[config.mk]
export PLATFORM = ihp-sg13g2
export DESIGN_NAME = adc_freq_meter
export DESIGN_NICKNAME = d
export VERILOG_FILES = /design/src/rtl/adc_freq_meter_pkg.sv /design/src/rtl/serial_udiv.sv /design/src/rtl/adc_freq_meter.sv
export SDC_FILE = /design/constraint.sdc
export NUM_CORES = 1
export LEC_CHECK = 0
export BUFFER_PORTS_ARGS = -buffer_cell sg13g2_buf_2
export CORE_MARGIN = 22
export CORE_UTILIZATION = 54
export CTS_CLUSTER_DIAMETER = 60
export DETAILED_ROUTE_END_ITERATION = 7
export GPL_TIMING_DRIVEN = 1
export PLACE_DENSITY = 0.81
export SLEW_MARGIN = 10
export SYNTH_ARGS = -nofsm -noshare
export SYNTH_HDL_FRONTEND = slang
export SYNTH_SLANG_ARGS = --single-unit
[constraint.sdc]
create_clock -name clk -period 8.9 [get_ports clk]
set_clock_uncertainty 0.05 [all_clocks]
set_input_delay 1.78 -clock clk [delete_from_list [all_inputs] [get_ports clk]]
set_output_delay 1.78 -clock clk [all_outputs]
set_load 0.01 [all_outputs]
[src/rtl/adc_freq_meter_pkg.sv]
// Shared types and default constants for the ADC frequency meter.
// FSM state encoding and divider iteration count live here.
package adc_freq_meter_pkg;

  typedef enum logic [1:0] {
    S_IDLE,
    S_ARM,
    S_GATE,
    S_DIV
  } state_t;

  localparam int unsigned DEF_MID         = 8192;
  localparam int unsigned DEF_HYST        = 64;
  localparam int unsigned DEF_GATE_CYCLES = 1048576;
  localparam int unsigned DIV_ITERS       = 32;

endpackage

[src/rtl/serial_udiv.sv]
// Restoring unsigned divider, 64-bit numerator by CNT_W divisor, 32-bit quotient.
// The high numerator word must be below the divisor, so only the low 32 bits iterate.
module serial_udiv
  import adc_freq_meter_pkg::*;
#(
  parameter int unsigned CNT_W = 32
) (
  input  logic             clk,
  input  logic             rst,
  input  logic             start,
  input  logic [63:0]      num,
  input  logic [CNT_W-1:0] den,
  output logic             done,
  output logic [31:0]      quo
);

  localparam int IW = $clog2(DIV_ITERS + 1);

  logic [CNT_W-1:0] rem;
  logic [31:0]      lo;
  logic [IW-1:0]    cnt;
  logic             busy;
  logic [CNT_W:0]   sh;
  logic [CNT_W:0]   df;
  logic             ge;

  // Trial subtraction of the shifted partial remainder.
  always_comb begin
    sh = {rem, lo[31]};
    df = sh - {1'b0, den};
    ge = (sh >= {1'b0, den});
  end

  // One quotient bit per clock; done pulses with the last bit.
  always_ff @(posedge clk or posedge rst) begin
    if (rst) begin
      rem  <= '0;
      lo   <= '0;
      cnt  <= '0;
      busy <= 1'b0;
      done <= 1'b0;
      quo  <= '0;
    end else begin
      done <= 1'b0;
      if (start && !busy) begin
        rem  <= CNT_W'(num[63:32]);
        lo   <= num[31:0];
        quo  <= '0;
        cnt  <= IW'(DIV_ITERS);
        busy <= 1'b1;
      end else if (busy) begin
        rem <= ge ? df[CNT_W-1:0] : sh[CNT_W-1:0];
        quo <= {quo[30:0], ge};
        lo  <= {lo[30:0], 1'b0};
        cnt <= cnt - IW'(1);
        if (cnt == IW'(1)) begin
          busy <= 1'b0;
          done <= 1'b1;
        end
      end
    end
  end

endmodule

[src/rtl/adc_freq_meter.sv]
// Reciprocal frequency meter: Schmitt crossing detector, gated span count, serial divide.
// Define FREQ_METER_CONT_EN for back-to-back measurements without start pulses.
module adc_freq_meter
  import adc_freq_meter_pkg::*;
#(
  parameter int unsigned DATA_W      = 14,
  parameter int unsigned MID         = DEF_MID,
  parameter int unsigned HYST        = DEF_HYST,
  parameter int unsigned GATE_CYCLES = DEF_GATE_CYCLES,
  parameter int unsigned CNT_W       = 32
) (
  input  logic              clk,
  input  logic              rst,
  input  logic [DATA_W-1:0] adc_data,
  input  logic              adc_valid,
  input  logic              start,
  output logic              busy,
  output logic              done,
  output logic              err,
  output logic [31:0]       fword,
  output logic [CNT_W-1:0]  periods,
  output logic [CNT_W-1:0]  span
);

  localparam logic [DATA_W-1:0] LO_TH  = DATA_W'(MID - HYST);
  localparam logic [DATA_W-1:0] HI_TH  = DATA_W'(MID + HYST);
  localparam logic [CNT_W-1:0]  G_LAST = CNT_W'(GATE_CYCLES - 1);
  localparam logic [CNT_W-1:0]  CMAX   = '1;

  state_t           state;
  logic             low_seen;
  logic             xing;
  logic [CNT_W-1:0] tmr;
  logic [CNT_W-1:0] run_cnt;
  logic [CNT_W-1:0] per_cnt;
  logic [CNT_W-1:0] spn_cnt;
  logic [CNT_W-1:0] tmr_inc;
  logic [CNT_W-1:0] run_inc;
  logic [CNT_W-1:0] per_inc;
  logic [CNT_W-1:0] per_nxt;
  logic             gate_end;
  logic             fin_err;
  logic             fin_ok;
  logic             div_start;
  logic             div_done;
  logic [31:0]      div_q;
  logic [63:0]      div_num;

  assign xing    = adc_valid && low_seen && (adc_data >= HI_TH);
  assign div_num = {32'(per_cnt), 32'd0};

  // Rising crossing needs a sample below the band before one above it.
  always_ff @(posedge clk or posedge rst) begin
    if (rst) begin
      low_seen <= 1'b0;
    end else if (adc_valid) begin
      if (adc_data < LO_TH) begin
        low_seen <= 1'b1;
      end else if (xing) begin
        low_seen <= 1'b0;
      end
    end
  end

  // Saturating increments and end-of-measurement conditions.
  always_comb begin
    tmr_inc  = (tmr == CMAX) ? tmr : tmr + CNT_W'(1);
    run_inc  = (run_cnt == CMAX) ? run_cnt : run_cnt + CNT_W'(1);
    per_inc  = (per_cnt == CMAX) ? per_cnt : per_cnt + CNT_W'(1);
    per_nxt  = xing ? per_inc : per_cnt;
    gate_end = (state == S_GATE) && (tmr >= G_LAST);
    fin_err  = ((state == S_ARM) && !xing && (tmr == G_LAST))
             || (gate_end && (per_nxt == '0));
    fin_ok   = (state == S_DIV) && div_done;
  end

  // Measurement FSM; the gate covers GATE_CYCLES clocks starting at the first crossing.
  always_ff @(posedge clk or posedge rst) begin
    if (rst) begin
      state     <= S_IDLE;
      tmr       <= '0;
      run_cnt   <= '0;
      per_cnt   <= '0;
      spn_cnt   <= '0;
      div_start <= 1'b0;
      busy      <= 1'b0;
      done      <= 1'b0;
      err       <= 1'b0;
      fword     <= '0;
      periods   <= '0;
      span      <= '0;
    end else begin
      done      <= 1'b0;
      div_start <= 1'b0;
      if (fin_err || fin_ok) begin
        done    <= 1'b1;
        err     <= fin_err;
        fword   <= fin_ok ? div_q : '0;
        periods <= fin_ok ? per_cnt : '0;
        span    <= fin_ok ? spn_cnt : '0;
`ifdef FREQ_METER_CONT_EN
        state   <= S_ARM;
        tmr     <= '0;
`else
        state   <= S_IDLE;
        busy    <= 1'b0;
`endif
      end else begin
        unique case (state)
          S_IDLE: begin
            if (start && !done) begin
              state <= S_ARM;
              busy  <= 1'b1;
              tmr   <= '0;
            end
          end
          S_ARM: begin
            if (xing) begin
              state   <= S_GATE;
              tmr     <= CNT_W'(1);
              run_cnt <= '0;
              per_cnt <= '0;
              spn_cnt <= '0;
            end else begin
              tmr <= tmr_inc;
            end
          end
          S_GATE: begin
            tmr     <= tmr_inc;
            run_cnt <= run_inc;
            if (xing) begin
              per_cnt <= per_inc;
              spn_cnt <= run_inc;
            end
            if (gate_end) begin
              state     <= S_DIV;
              div_start <= 1'b1;
            end
          end
          S_DIV: begin
          end
        endcase
      end
    end
  end

  serial_udiv #(
    .CNT_W(CNT_W)
  ) u_div (
    .clk  (clk),
    .rst  (rst),
    .start(div_start),
    .num  (div_num),
    .den  (spn_cnt),
    .done (div_done),
    .quo  (div_q)
  );

endmodule
==> impl_metrics.ini, run 1 <==
[global_routing]
grtUsageTotal_pct = 9.86
grt_overflow_total = 0
grt_max_degree = 9
grt_antenna_before_repair = 0
grt_pass1_vias = 15061
grt_pass1_wl_um = 102000

[place]
place_area_um2 = 32600
dpl.cell_count = 2242
gp_congestion = 0.531
port_buffers = 110
dp_hpwl_um = 49900

[synthesis]
synth_fp_nets = 2231
synth.avg_cell_area_um2 = 14.9
synth_warnings = 1
ys_ff_latch = 303
syn_area_um2 = 32900
ys_seq_area_share_pct = 45.2
synthCells = 2213
synth_area_leaders = dfrbpq_1 (45%), o21ai_1 (9.2%), nand2_1 (7.6%), buf_1 (4.2%), a21oi_1 (4.1%)
synth_top_area_share_pct = 45.2
synth_top_area_cell = dfrbpq_1
synth_cell_types = 38
yosys_most_used_dff = dfrbpq_1

[layout]
fin_nets = 2312
multiInputGateArea_um2 = 14800
instances_no_fill = 2312
layout_commonest_cell = nand2_1
ff_latch_area_um2 = 14800
fillers = 3154
syn2layout_area_growth_pct = 6.87
final_layout_size_suffix_gt1_share_pct = 8.87
n_antenna_cell = 0
final_area_um2 = 35100
final_core_util_pct = 58.1
mostFrequentLayoutCells = nand2_1 (346), o21ai_1 (334), dfrbpq_1 (303), buf_1 (202), a21oi_1 (149)

[setup_path]
cp_slowest_cell = nor4_2
worstSetupPathType = in2reg
reg2reg_from = per_cnt[0]
r2r_end = span[19]
critPathLaunchType = input port
critical-path-max-stage-delay_ns = 0.39
worst-path-max-fanout = 8
critPathArrivalTime_ns = 5.12
end_kind = flip-flop
r2r_cells = 17
path_cells = buf_2 > nand3_1 > a21oi_1 > nand4_1 > nor4_2 > and2_1 > nand4_1 > nor2_2 > a22oi_1 > or4_1 > a21oi_2 > buf_1 > buf_1 > buf_1 > buf_1 > buf_1 > nand3b_1 > o21ai_1
cp.required_ns = 9.04
r2r_slack_ns = 5.14
timing.critical_path.mode_cell = buf_1
path_delay_family = simple AND/OR/NAND/NOR gates
crit_buf_inv = 6

[clock_network]
cts_tree = built
cts.sinks = 303
post_cts_resized = 0
cts_buffers = 50
clock_path_buffers = 3
htreeDepth = 3
postCtsHoldBufs = 0
cts_root_buffer = buf_8
postCtsSetupBuffers = 0
clk_pin_slew_ns = 0.03
clock_latency_ns = 0.32

[sta]
timing.final.max_slew_violations = 0
fin_setup_tns_ns = 0
finalSetupViolations = 0
min_period_over_period_pct = 56.0
rsz0062_at_grt = false
tightest_slew_ns = 0.546
fmax_ghz = 0.201
slew-limit-headroom_pct = 78.2
period_minus_slack_ns = 4.98
drv_fanout = 0
hold_viol = 0

[drt]
vias = 15856
drcViolationCount = 0
viasPerCell = 6.86
antenna_left = 0
drtPass1Iterations = 5
avgRoutedWirePerCell_um = 28.2
drt-total-wl_um = 65200
drt_iter0_markers = 1195

[die]
taps = 0
ios = 117
initial_core_util_pct = 54.3
die_h_um = 291
row_count = 65
core-area_um2 = 60500
die_area_um2 = 84500
fp.dieW_um = 291

[flow_run]
max_cap_viol_count = 0

[power]
power.leakage_nw = 1800
vdd_drop_max_uv = 2290
pwr_density_cell_nw_per_um2 = 138
power_w = 0.00486

[min_path]
hold_path_class = reg2reg
min_from = tmr[13]
whs_path_depth = 2
hold_end = tmr[13]

[run_status]
status = finished clean
cell usage after synthesis (all sizes together), types with 40 or more instances:
master and n:
nand2b 53, a21oi 159, dfrbpq 303, a21o 43, inv 88, buf 283, nor2 123, xnor2 64
nand3 51, and2 43, nand4 40, o21ai 334, nand2 347
final cells by class:
cell class,count,share of cell area [%]
Sequential cell,303,42.3
Multi-Input combinational cell,1539,42.2
Timing Repair Buffer,312,7.01
Clock buffer,59,7.00
Inverter,88,1.37
Clock inverter,11,0.201
worst min-delay path: cells and delay by family (launching register included):
| family | cells | cell delay (ns) |
|---|---|---|
| DFF | 1 | 0.16 |
| buffers and inverters | 1 | 0.04 |
| AOI/OAI and AO/OA | 1 | 0.05 |
report_power, final:
group | internal (W) | total, W | switching, W
logic | 0.000450 | 0.00107 | 0.000624
registers | 0.00229 | 0.00247 | 0.000179
clock network | 0.000882 | 0.00131 | 0.000430
total | 0.00363 | 0.00486 | 0.00123
flip-flops by register name, indices dropped and copies added, names as in the netlist, 2 cells and up:
name	cells
u_div.cnt	6
periods	32
state	2
spn_cnt	32
span	32
fword	32
u_div.quo	32
tmr	32
run_cnt	32
u_div.rem	32
per_cnt	32
metal layers:
metal / track usage, % / up-vias / routed length, um / share of wire (%)
Metal1: - / 7807 / - / -
Metal2: 25.8 / 7331 / 33300 / 51
Metal3: 14.5 / 708 / 27400 / 42
Metal4: 0.368 / 10 / 4430 / 6.8
Metal5: 0.0203 / - / 71 / 0.11
through the flow:
step / hold WS [ns] / setup slack [ns]
6_report: 0.240 / 3.92
5_1_grt: 0.255 / 3.71
4_1_cts: 0.234 / 3.99
3_5_place_dp: 0.233 / 3.70
3_3_place_gp: 0.223 / 3.83
2_1_floorplan: 0.212 / 1.75
how the worst max path moves through the flow:
stage,cells past startpoint,slack [ns],from,endpoint
3_3_place_gp,18,3.83,adc_valid,span[17]
4_1_cts,18,3.99,adc_valid,span[19]
6_report,18,3.92,adc_valid,span[19]
2_1_floorplan,1,1.75,rst,busy
5_1_grt,18,3.71,adc_valid,span[19]
3_5_place_dp,18,3.70,adc_valid,span[25]
logic make-up (layout without fill, tap and decap cells):
kind of cell / count (synthesis) / after routing / share of synthesized area, %
simple gates: 834 / 834 / 22.1
compound gates: 576 / 576 / 16.9
buf+inv: 371 / 470 / 9.79
flops: 303 / 303 / 45.2
xor+xnor: 97 / 97 / 4.28
mux: 32 / 32 / 1.77
Power figures use the tool's default switching activity.
==> run 2: changes to the inputs <==
ABC_AREA = 1   (was not set)
PLACE_DENSITY = 0.85   (was 0.81)
clock period = 4.1 ns   (was 8.9 ns; I/O delays follow)
==> run 2 against run 1 <==
  * Register-to-register slack got worse by 4.7 ns
  * Via count down 8.9%
  * Synthesized cell count down 6.1%
  * Utilization grew 3.5 points
  * First-iteration DRC count down 38%
  * Non-clock buffer count decreased by 30
  * Worst hold slack got worse by 0.0040 ns
  * Total power rose by 150%
  * Cell count shrank 0.87%
==> impl_metrics.ini, run 2 <==
[drt]
drt_iter0_markers = 743
drcViolationCount = 0
vias = 14445
antenna_left = 0
drt-total-wl_um = 58000
avgRoutedWirePerCell_um = 25.3
drtPass1Iterations = 5
viasPerCell = 6.30

[global_routing]
grt_pass1_wl_um = 91200
grt_overflow_total = 0
grt_antenna_before_repair = 0
grtUsageTotal_pct = 9.70
grt_max_degree = 9
grt_pass1_vias = 14178

[layout]
fin_nets = 2292
layout_commonest_cell = nand2_1
n_antenna_cell = 0
mostFrequentLayoutCells = nand2_1 (351), dfrbpq_1 (303), o21ai_1 (300), inv_1 (297), nor2_1 (242)
fillers = 2685
syn2layout_area_growth_pct = 12.6
final_layout_size_suffix_gt1_share_pct = 9.95

[sta]
tightest_slew_ns = 0.409
finalSetupViolations = 0
hold_ws_ns = 0.236
fin_setup_tns_ns = 0
slew-limit-headroom_pct = 83.7
fmax_ghz = 0.273
timing.final.max_slew_violations = 0
hold_viol = 0
period_minus_slack_ns = 3.67
min_period_over_period_pct = 89.5
drv_fanout = 0
rsz0062_at_grt = false

[setup_path]
cp.required_ns = 4.25
worstSetupPathType = reg2reg
critPathLaunchType = flip-flop
end_kind = flip-flop
r2r_end = spn_cnt[17]
worst-path-max-fanout = 8
critPathArrivalTime_ns = 3.82
r2r_slack_ns = 0.43
reg2reg_from = run_cnt[0]
r2r_cells = 20

[synthesis]
yosys_most_used_dff = dfrbpq_1
synth_area_leaders = dfrbpq_1 (50%), o21ai_1 (9.3%), nand2_1 (8.7%), nor2_1 (6.0%), inv_1 (5.4%)
ys_ff_latch = 303
synthCells = 2077
synth_most_common_cell = nand2_1
synth_fp_nets = 2095
synth_cell_types = 30
synth_top_area_cell = dfrbpq_1
synth_top_area_share_pct = 50.5
synth_warnings = 1
syn_area_um2 = 29400
ys_seq_area_share_pct = 50.5
synth_common_cells = nand2_1 (351), dfrbpq_1 (303), o21ai_1 (300), inv_1 (293), nor2_1 (242)
synth.avg_cell_area_um2 = 14.2

[clock_network]
postCtsHoldBufs = 0
cts_tree = built
clk_pin_slew_ns = 0.03
postCtsSetupBuffers = 0
cts.sinks = 303
post_cts_resized = 0
clock_latency_ns = 0.32
cts_buffers = 51
htreeDepth = 3
clock_path_buffers = 3
cts_root_buffer = buf_8

[min_path]
whs_path_depth = 2
hold_path_class = reg2reg
hold_end = fword[25]
min_from = fword[25]

[power]
p_comb_share_pct = 27.5
vdd_drop_max_uv = 8150
intPower_w = 0.00864
pwr_density_cell_nw_per_um2 = 364
power.leakage_nw = 1520
p_seq_share_pct = 48.7
clockPowerShare_pct = 23.8
swShare_pct = 28.3
power_switching_w = 0.00340

[die]
die_h_um = 277
fp.dieW_um = 277
ios = 117
row_count = 61
taps = 0
initial_core_util_pct = 54.7
die_area_um2 = 76900
core-area_um2 = 53800

[run_status]
status = finished clean

[flow_run]
max_cap_viol_count = 0

[place]
dp_hpwl_um = 45400
gp_congestion = 0.526
port_buffers = 110
[run 2: changes by cell type in the layout (fill, tap and decap cells not counted), moves of 21 or more]
cell,change
a21o_1,-30
and2_1,-31
and4_1,-21
buf_1,-47
inv_1,+203
mux2_1,-32
nand2b_1,-35
nand3b_1,-33
nand4_1,-23
nor2_1,+126
nor2b_1,-24
o21ai_1,-34
xor2_1,-30
[run 2: metrics by stage]
step	setup WS, ns	power (W)	cells	util [%]	area (um^2)
2_1_floorplan	0.441	0.00807	2077	-	29400
3_3_place_gp	0.448	0.00903	2221	56.8	30600
3_5_place_dp	0.373	0.00917	2221	56.8	30600
4_1_cts	0.442	0.0121	2292	61.6	33100
5_1_grt	0.0788	0.0127	2292	61.6	33100
6_report	0.432	0.0120	2292	61.6	33100
[run 2: worst max-delay path by stage]
stage	start	to	slack (ns)	cells after the start
6_report	run_cnt[0]	spn_cnt[17]	0.43	20
5_1_grt	run_cnt[0]	run_cnt[1]	0.08	20
4_1_cts	run_cnt[0]	spn_cnt[17]	0.44	20
3_5_place_dp	adc_valid	spn_cnt[1]	0.37	23
3_3_place_gp	adc_valid	spn_cnt[2]	0.45	23
2_1_floorplan	rst	busy	0.44	1
[run 2: worst max-delay path, cell delays in order, from the launching register on]
cell and delay (ns):
dfrbpq_1 0.22, nand2_1 0.10, nor3_2 0.13, nand4_1 0.27, nor3_2 0.19, nand4_1 0.30
nor3_2 0.19, nand3_1 0.23, nor3_1 0.22, nand3_1 0.26, nor3_2 0.19, nand3_1 0.10
buf_1 0.14, nor3_1 0.11, buf_1 0.17, nand2_2 0.08, buf_2 0.14, buf_1 0.17
a21oi_1 0.15, nor2_1 0.08, a21oi_1 0.07
[run 2: cells by family after synthesis]
kind of cell | after synthesis | synth area share [%]
flops | 303 | 50.5
simple gates | 783 | 21.2
xor+xnor | 62 | 3.06
buf+inv | 431 | 9.46
compound gates | 498 | 15.8
[run 2: power by group through the flow]
stage	logic [W]	clock network, W	registers, W
after detailed placement	0.00328	0	0.00589
after floorplan	0.00219	0	0.00588
after CTS	0.00331	0.00288	0.00587
final	0.00331	0.00287	0.00586
after global placement	0.00317	0	0.00585
after global routing	0.00373	0.00298	0.00594
[run 2: layer usage]
metal   GRT usage, %  wire length (um)  vias up
Metal1             -                 -     7318
Metal2          24.8             30400     6617
Metal3          14.6             24300      506
Metal4         0.595              3230        4
Metal5             0                27        -
[run 2: layout make-up]
class                      count  area (um^2)  share of cell area [%]
clock buffer                  60         2480                    7.49
clock inverter                11         78.0                   0.236
inverter                     293         1600                    4.82
multi-input combinational   1343        11800                    35.6
sequential                   303        14800                    44.8
timing repair buffer         282         2340                    7.07
